### config.mk
export PLATFORM = ihp-sg13g2
export DESIGN_NAME = bmc_frame_sequencer
export DESIGN_NICKNAME = d
export VERILOG_FILES = /design/src/rtl/bmc_frame_sequencer.sv
export SDC_FILE = /design/constraint.sdc
export NUM_CORES = 1
export LEC_CHECK = 0
export BUFFER_PORTS_ARGS = -buffer_cell sg13g2_buf_4
export CAP_MARGIN = 20
export CELL_PAD_IN_SITES_DETAIL_PLACEMENT = 1
export CELL_PAD_IN_SITES_GLOBAL_PLACEMENT = 1
export CORE_ASPECT_RATIO = 1.4
export CORE_UTILIZATION = 30
export CTS_CLUSTER_DIAMETER = 50
export CTS_CLUSTER_SIZE = 8
export DETAILED_ROUTE_END_ITERATION = 10
export PLACE_DENSITY_LB_ADDON = 0.15
export SYNTH_ARGS = -nofsm -noshare
export SYNTH_HDL_FRONTEND = slang
export SYNTH_SLANG_ARGS = --single-unit
### constraint.sdc
create_clock -name clk -period 1.57 [get_ports clk]
set_input_delay 0.157 -clock clk [delete_from_list [all_inputs] [get_ports clk]]
set_output_delay 0.157 -clock clk [all_outputs]
set_load 0.01 [all_outputs]
### src/rtl/bmc_frame_sequencer.sv
// bmc_frame_sequencer
//
// Sits between the optical receiver's recovered half-bit stream and the BMC
// decoder. It hunts for the frame sync preamble and locks to it. It then
// deserializes BLOCK_HALVES half-bits per frame into one block and hands the
// block to the decoder through a one-entry valid/ready output register.
//
// While locked, each block is followed by a SYNC_LEN half-bit preamble check.
// A missed preamble is flywheeled through until MAX_MISS consecutive misses
// have been seen; the sequencer then drops lock and hunts again.
//
// Ports:
//   clk          system clock; all logic runs on the rising edge
//   rst          asynchronous active-low reset; release is synchronous to clk
//   i_half       recovered half-bit sample
//   i_half_valid qualifies i_half; one sample is taken per asserted cycle
//   i_ready      decoder accepts o_block when this and o_valid are both high
//   o_block      assembled block; the first half-bit after sync is the MSB
//   o_valid      o_block is valid
//   o_bmc_err    boundary violation found in the block on o_block
//   o_locked     sequencer is frame-locked
//   o_overrun    one-cycle pulse when a completed block is dropped
//   o_drop_cnt   saturating count of dropped blocks
module bmc_frame_sequencer #(
    parameter int                SYNC_LEN     = 8,
    parameter logic [SYNC_LEN-1:0] SYNC_PATTERN = 8'b11101000,
    parameter int                BLOCK_HALVES = 48,
    parameter int                MAX_MISS     = 3
) (
    input  logic                    clk,
    input  logic                    rst,
    input  logic                    i_half,
    input  logic                    i_half_valid,
    input  logic                    i_ready,
    output logic [BLOCK_HALVES-1:0] o_block,
    output logic                    o_valid,
    output logic                    o_bmc_err,
    output logic                    o_locked,
    output logic                    o_overrun,
    output logic [15:0]             o_drop_cnt
);

    localparam int CNT_W    = 6;
    localparam int MISS_W   = (MAX_MISS < 3) ? 2 : $clog2(MAX_MISS + 1);
    localparam int NUM_BITS = BLOCK_HALVES / 2;

    typedef enum logic [1:0] {
        HUNT       = 2'd0,
        COLLECT    = 2'd1,
        SYNC_CHECK = 2'd2
    } state_t;

    state_t state_reg, state_next;

    // The shift registers keep one fewer bit than the window they represent:
    // the incoming sample completes the window combinationally, so the
    // oldest bit never needs to be stored.
    logic [SYNC_LEN-2:0]     sync_reg, sync_next;
    logic [BLOCK_HALVES-2:0] asm_reg, asm_next;
    logic [CNT_W-1:0]        half_cnt_reg, half_cnt_next;
    logic [MISS_W-1:0]       miss_reg, miss_next;
    logic [BLOCK_HALVES-1:0] block_reg, block_next;
    logic                    valid_reg, valid_next;
    logic                    err_reg, err_next;
    logic                    locked_reg, locked_next;
    logic                    overrun_reg, overrun_next;
    logic [15:0]             drop_reg, drop_next;

    logic [SYNC_LEN-1:0]     sync_window;
    logic [BLOCK_HALVES-1:0] full_block;
    logic [NUM_BITS-2:0]     bnd_viol;
    logic                    block_err;
    logic                    block_done;

    assign sync_window = {sync_reg, i_half};
    assign full_block  = {asm_reg, i_half};

    // The second half of data bit k and the first half of bit k+1 must differ.
    // The sync-to-data boundary (ahead of bit 0) is deliberately not checked.
    generate
        for (genvar gi = 0; gi < NUM_BITS - 1; gi++) begin : g_bnd
            assign bnd_viol[gi] = ~(full_block[BLOCK_HALVES-2-2*gi] ^
                                    full_block[BLOCK_HALVES-3-2*gi]);
        end
    endgenerate

    assign block_err = |bnd_viol;

    always_ff @(posedge clk or negedge rst) begin
        if (!rst) begin
            state_reg <= HUNT;
        end else begin
            state_reg <= state_next;
        end
    end

    always_ff @(posedge clk or negedge rst) begin
        if (!rst) begin
            sync_reg     <= '0;
            asm_reg      <= '0;
            half_cnt_reg <= '0;
            miss_reg     <= '0;
            block_reg    <= '0;
            valid_reg    <= 1'b0;
            err_reg      <= 1'b0;
            locked_reg   <= 1'b0;
            overrun_reg  <= 1'b0;
            drop_reg     <= '0;
        end else begin
            sync_reg     <= sync_next;
            asm_reg      <= asm_next;
            half_cnt_reg <= half_cnt_next;
            miss_reg     <= miss_next;
            block_reg    <= block_next;
            valid_reg    <= valid_next;
            err_reg      <= err_next;
            locked_reg   <= locked_next;
            overrun_reg  <= overrun_next;
            drop_reg     <= drop_next;
        end
    end

    always_comb begin
        state_next    = state_reg;
        sync_next     = sync_reg;
        asm_next      = asm_reg;
        half_cnt_next = half_cnt_reg;
        miss_next     = miss_reg;
        block_next    = block_reg;
        valid_next    = valid_reg;
        err_next      = err_reg;
        locked_next   = locked_reg;
        overrun_next  = 1'b0;
        drop_next     = drop_reg;
        block_done    = 1'b0;

        // The handshake runs every cycle, independent of i_half_valid.
        if (valid_reg && i_ready) begin
            valid_next = 1'b0;
        end

        if (i_half_valid) begin
            case (state_reg)
                HUNT: begin
                    sync_next = sync_window[SYNC_LEN-2:0];
                    if (sync_window == SYNC_PATTERN) begin
                        state_next    = COLLECT;
                        half_cnt_next = '0;
                        locked_next   = 1'b1;
                        miss_next     = '0;
                    end
                end
                COLLECT: begin
                    asm_next = full_block[BLOCK_HALVES-2:0];
                    if (half_cnt_reg == CNT_W'(BLOCK_HALVES - 1)) begin
                        block_done    = 1'b1;
                        state_next    = SYNC_CHECK;
                        half_cnt_next = '0;
                    end else begin
                        half_cnt_next = half_cnt_reg + 1'b1;
                    end
                end
                SYNC_CHECK: begin
                    sync_next = sync_window[SYNC_LEN-2:0];
                    if (half_cnt_reg == CNT_W'(SYNC_LEN - 1)) begin
                        half_cnt_next = '0;
                        if (sync_window == SYNC_PATTERN) begin
                            miss_next  = '0;
                            state_next = COLLECT;
                        end else if (miss_reg != MISS_W'(MAX_MISS - 1)) begin
                            // Flywheel: assume the frame is still aligned.
                            miss_next  = miss_reg + 1'b1;
                            state_next = COLLECT;
                        end else begin
                            miss_next   = '0;
                            state_next  = HUNT;
                            locked_next = 1'b0;
                            sync_next   = '0;
                        end
                    end else begin
                        half_cnt_next = half_cnt_reg + 1'b1;
                    end
                end
                default: begin
                    state_next = HUNT;
                end
            endcase
        end

        if (block_done) begin
            if (!valid_reg || i_ready) begin
                block_next = full_block;
                err_next   = block_err;
                valid_next = 1'b1;
            end else begin
                // Output slot still occupied: keep the older block, drop this one.
                overrun_next = 1'b1;
                if (drop_reg != 16'hFFFF) begin
                    drop_next = drop_reg + 16'd1;
                end
            end
        end
    end

    assign o_block    = block_reg;
    assign o_valid    = valid_reg;
    assign o_bmc_err  = err_reg;
    assign o_locked   = locked_reg;
    assign o_overrun  = overrun_reg;
    assign o_drop_cnt = drop_reg;

endmodule

Word-level counts from Yosys, hierarchy flattened --
Cells that the tools add are included.
Word-level totals: bits of input ports 5, word-level logic and storage cells 120, register bits 132, output and inout bits 68
Operators by class: add/subtract/negate cells 3, muxes and demuxes 32, reductions and logical operators 15, equality and inequality tests 12, bitwise logic cells 47
Operators with widths (count):
- 1-bit inverter | 24
- 23-bit OR reduction | 1
- 1-bit XOR | 23
- 7-bit 2-to-1 mux | 3
- 6-bit 2-to-1 mux | 3
- 6-bit case mux with 3 select lines | 1
- 16-bit by 1-bit adder with 16-bit output, second input constant | 1
- 16-bit inequality test, second input constant | 1
- 1-bit 2-to-1 mux | 14
- 2-bit 2-to-1 mux | 7
- 7-bit case mux with 2 select lines | 1
- 2-bit inequality test, second input constant | 6
- 8-bit equality test, second input constant | 1
- 4-bit AND reduction | 2
- 6-bit by 1-bit adder with 6-bit output, second input constant | 1
- 6-bit by 3-bit equality test with 1-bit output, second input constant | 1
- 6-bit equality test, second input constant | 1
- 2-bit case mux with 3 select lines | 1
- 2-bit AND reduction | 3
- 3-bit AND reduction | 2
- 6-bit AND reduction | 1
- 2-bit case mux with 2 select lines | 1
- 3-bit nonzero test | 1
- 2-bit by 1-bit adder with 2-bit output, second input constant | 1
- 8 further kinds | 8

Longest topological paths before layout --
depth in word-level cells 5, depth in mapped cells 8, depth with buffers taken out 5

Worst setup path before layout --
No wires, ideal clock.
path type register to register, start register drop_reg[1], in the netlist o_drop_cnt[1], end register drop_reg[13], in the netlist o_drop_cnt[13], data required time 1.442 ns, slack 0.268 ns, period minus slack after synthesis 1.302 ns, path buffers 3, arrival 1.175 ns, setup time 0.128 ns, stages on the path, launching flop included 9, cells stage by stage dfrbpq_1 > and4_1 > and4_1 > buf_2 > and4_1 > buf_2 > buf_2 > nor3_1 > xor2_1
Between the ends: cells in the longest elaborated chain, start to end 2, elaborated cells on any way between the ends 3, those cells by class 1 x add/sub; 1 x eq/ne; 1 x reduce/logical
Ends and longest elaborated chain:
- start, declared | line 67 | logic [15:0] drop_reg, drop_next;
- start signal, assigned | line 119 | drop_reg <= drop_next;
- parallel branches: the longest is 2 deep, another holds 16-bit by 1-bit adder with 16-bit output
Parallel ways; which one is timed is not known. A chain may end at the register's enable or synchronous reset.

Worst setup path after layout --
start register state_reg[0], end register asm_reg[33]
Between the ends: cells in the longest elaborated chain, start to end 2
Ends and longest elaborated chain:
- start, declared | line 53 | state_t state_reg, state_next;
- start signal, assigned | line 93 | state_reg <= state_next;
- 2-bit by 1-bit equality test with 1-bit output | line 143 | case (state_reg)
- 2-bit AND reduction (no source line)
- end signal, assigned | line 111 | asm_reg <= asm_next;
- end, declared | line 59 | logic [BLOCK_HALVES-2:0] asm_reg, asm_next;
No other way between the ends.

==> flow_summary.ini <==
[cells_and_area]
num-nets-final = 610
insertedDiodeCount = 0
drive_gt1_frac = 0.2224
layout-area-overhead-vs-synth_pct = 26.91
most_common_cell_after_layout_fill_and_taps_aside = sg13g2_dfrbpq_1
largest_register_ffs = 48
mostFrequentLayoutCells = 132 x sg13g2_dfrbpq_1, 98 x sg13g2_mux2_1, 74 x sg13g2_buf_4, 48 x sg13g2_buf_1, 34 x sg13g2_buf_8

[route]
vias = 3842
routed_via_density = 6.329
drcViolationCount = 0
number_of_detailed_route_iterations_in_the_first_pass = 4
detail_route.wl_per_cell_um = 32.38
initialDrtViolationCount = 143
antenna_violating_nets_post_route = 0
totalWireLength_um = 19650

[setup_path]
cpLargestDelayFamily = buffers and inverters
critical_path.max_stage_delay_ns = 0.25
timing.critical_path.arrival_ns = 1.65
timing.critical_path.to_type = flip-flop
slowest_stage = sg13g2_dfrbpq_1
critical_path.cell_chain = nand3b_1 -> buf_1 -> buf_1 -> buf_1 -> mux2_1
critical_path.startpoint_type = flip-flop
cp_num_buf_inv = 3
worst_setup_path_startpoint = state_reg[0]
worst_path_required_ns = 1.82
critPathMaxFanout = 8
rr_startpoint = state_reg[0]
critical_path.most_common_cell = sg13g2_buf_1
timing.setup.critical_path_class = flip-flop to flip-flop

[clock_tree]
clock_tree.htree_level_count = 5
worst_skew_pair.late_latency_ns = 0.37
clockRootBuffer = sg13g2_buf_8
tritoncts_num_sinks = 132
cts.clk_slew.worst_paths_ns = 0.03
clk_path_buf_depth = 3
cts_tree = done
post_cts_resized = 0
tritoncts.num_buffers = 49

[run]
max-cap-violations = 0

[global_routing]
grt_pass1_vias = 4286
antenna_violations_before_repair = 0
grt_pass1_wl_um = 31080
grt_util_all_layers = 0.05580
grt_start_max_net_pins = 17
global_route.overflow_total = 0

[hold_path]
hold_path_class = input port to flip-flop
min_from = i_half_valid

[synthesis]
synth-seq-area-share = 0.6184
postSynthNetCount = 453
ys_warn_count = 1
muxShareOfSynthArea = 0.1701
synthesized_area_fraction_occupied_by_and_or_nand_nor_cells = 0.09474
synth.lib_cells_used.distinct = 28
ys_seq_elements = 132
synth_compound_gate_area_share = 0.03400
syn_area_per_cell_sq_um = 23.34
combinational_family_with_the_most_area_after_synthesis = multiplexers
synth.cell_area_sq_um = 10460
synthCells = 448
post_synth_xor_area_fraction = 0.05136

[timing]
fin_tns_setup_ns = 0
worst_pin_slew_ns = 0.3762
maxSlewViolCount = 0
grt_setup_unrepaired = no
layout_worst_path_cycle_share = 0.8922
fin_skew_ns = 0.005228
worst_hold_slack_ns = 0.08139
timing.final.crit_period_ns = 1.401
max_fanout_violation_count = 1
setup_failing_eps_final = 0
final_critical_path_setup_slack_ns = 0.1692
slew_headroom = 0.8500
max_freq_mhz = 713.9
hold_violations = 0

[floorplan]
chipWidth_um = 192.8
dieArea_sq_um = 49330
row_count = 58
starting_density = 0.3029
core_sq_um = 34520
well_tap_count = 0
boundaryPins = 73
fp.dieH_um = 255.9

[power]
ir_worst_vdd_v = 0.007216
power.static_leakage_uw = 1.391
p_per_area_nw_per_um2 = 870.6

[placed_design]
dp_worst_setup_slack_ns = 0.1470
post-dp-hpwl_um = 14660
port_buffers = 72
finalWeightedCongestion = 0.4900

[outcome]
status = finished, violations left
violations = max-fanout violations
-- power by group --
part | switching (uW) | total (uW) | internal, uW
logic | 563 | 1390 | 830
registers | 439 | 5920 | 5480
clock network | 1220 | 4240 | 3020
-- worst register-to-register path, stage by stage, from the launching register on --
cell             delay, ns
sg13g2_dfrbpq_1       0.25
sg13g2_nand3b_1       0.10
sg13g2_buf_1          0.22
sg13g2_buf_1          0.25
sg13g2_buf_1          0.25
sg13g2_mux2_1         0.21
-- repair_timing --
action                    in CTS  in global routing
hold buffers                   1                  0
setup buffers                  0                  0
hold endpoints to repair       3                  0
-- path summary, 6_finish.rpt --
| kind | cells after the start | slack [ns] | endpoint |
|---|---|---|---|
| min in group asynchronous | 2 | 0.11 | o_block[42] |
| worst min register to register | 2 | 0.28 | sync_reg[6] |
| worst max-delay path | 5 | 0.17 | asm_reg[33] |
| worst min-delay path | 4 | 0.08 | half_cnt_reg[2] |
| max in group asynchronous | 4 | 1.04 | asm_reg[27] |
| worst max register to register | 5 | 0.17 | asm_reg[33] |
-- layer usage --
| metal | GRT usage | wire length (um) | share of wire | vias up |
|---|---|---|---|---|
| Metal4 | 0 | 119 | 0.0061 | 2 |
| Metal2 | 0.1454 | 11280 | 0.57 | 1811 |
| Metal5 | 0 | 13 | 0.00066 | - |
| Metal1 | - | - | - | 2015 |
| Metal3 | 0.08346 | 8238 | 0.42 | 14 |
-- cells in the mapped netlist --
| master | n | area (sq um) |
|---|---|---|
| sg13g2_dfrbpq_1 | 132 | 6467 |
| sg13g2_mux2_1 | 98 | 1778 |
| sg13g2_xor2_1 | 33 | 479.0 |
| sg13g2_nand2_1 | 20 | 145.2 |
| sg13g2_o21ai_1 | 18 | 163.3 |
| sg13g2_nand4_1 | 16 | 174.2 |
| sg13g2_inv_1 | 15 | 81.65 |
| sg13g2_nand3_1 | 13 | 117.9 |
| sg13g2_a21oi_1 | 12 | 108.9 |
| sg13g2_buf_1 | 12 | 87.09 |
| sg13g2_nor2_1 | 12 | 87.09 |
| sg13g2_nor3_1 | 11 | 99.79 |
| sg13g2_nor4_1 | 9 | 97.98 |
| sg13g2_buf_2 | 8 | 72.58 |
| sg13g2_and4_1 | 7 | 101.6 |
| sg13g2_buf_4 | 6 | 87.09 |
| sg13g2_nor2b_1 | 6 | 54.43 |
| sg13g2_a22oi_1 | 4 | 43.39 |
| sg13g2_xnor2_1 | 4 | 58.06 |
| sg13g2_a21o_1 | 2 | 25.40 |
| sg13g2_and2_1 | 2 | 18.14 |
| sg13g2_nand2b_1 | 2 | 18.14 |
| sg13g2_a221oi_1 | 1 | 14.52 |
| sg13g2_nand2_2 | 1 | 10.89 |
| sg13g2_nand3b_1 | 1 | 12.70 |
| sg13g2_nor3_2 | 1 | 16.33 |
| sg13g2_nor4_2 | 1 | 21.77 |
| sg13g2_or4_1 | 1 | 14.52 |
-- layout make-up --
cell class                 instances  area (sq um)
fill                            2223         21250
sequential                       132          6467
multi-input combinational        275          3661
timing repair buffer             132          1535
clock buffer                      49          1504
inverter                          15         81.65
clock inverter                     4         21.77
-- cell families after synthesis --
group,after synthesis
and+or+nand+nor,103
AOI/OAI and AO/OA,37
xor gates and xnor gates,37
DFF,132
muxes,98
buffers and inverters,41
-- per-stage QoR --
step / instance area [sq um] / util / power [uW] / instances
after global routing: 13270 / 0.3845 / 12020 / 607
final: 13270 / 0.3845 / 11550 / 607
after detailed placement: 11730 / 0.3398 / 7387 / 553
after global placement: 11730 / 0.3398 / 7358 / 553
after floorplan: 10460 / - / 6736 / 448
after CTS: 13270 / 0.3845 / 11660 / 607
Note: power is estimated with default switching activity, not from simulation.
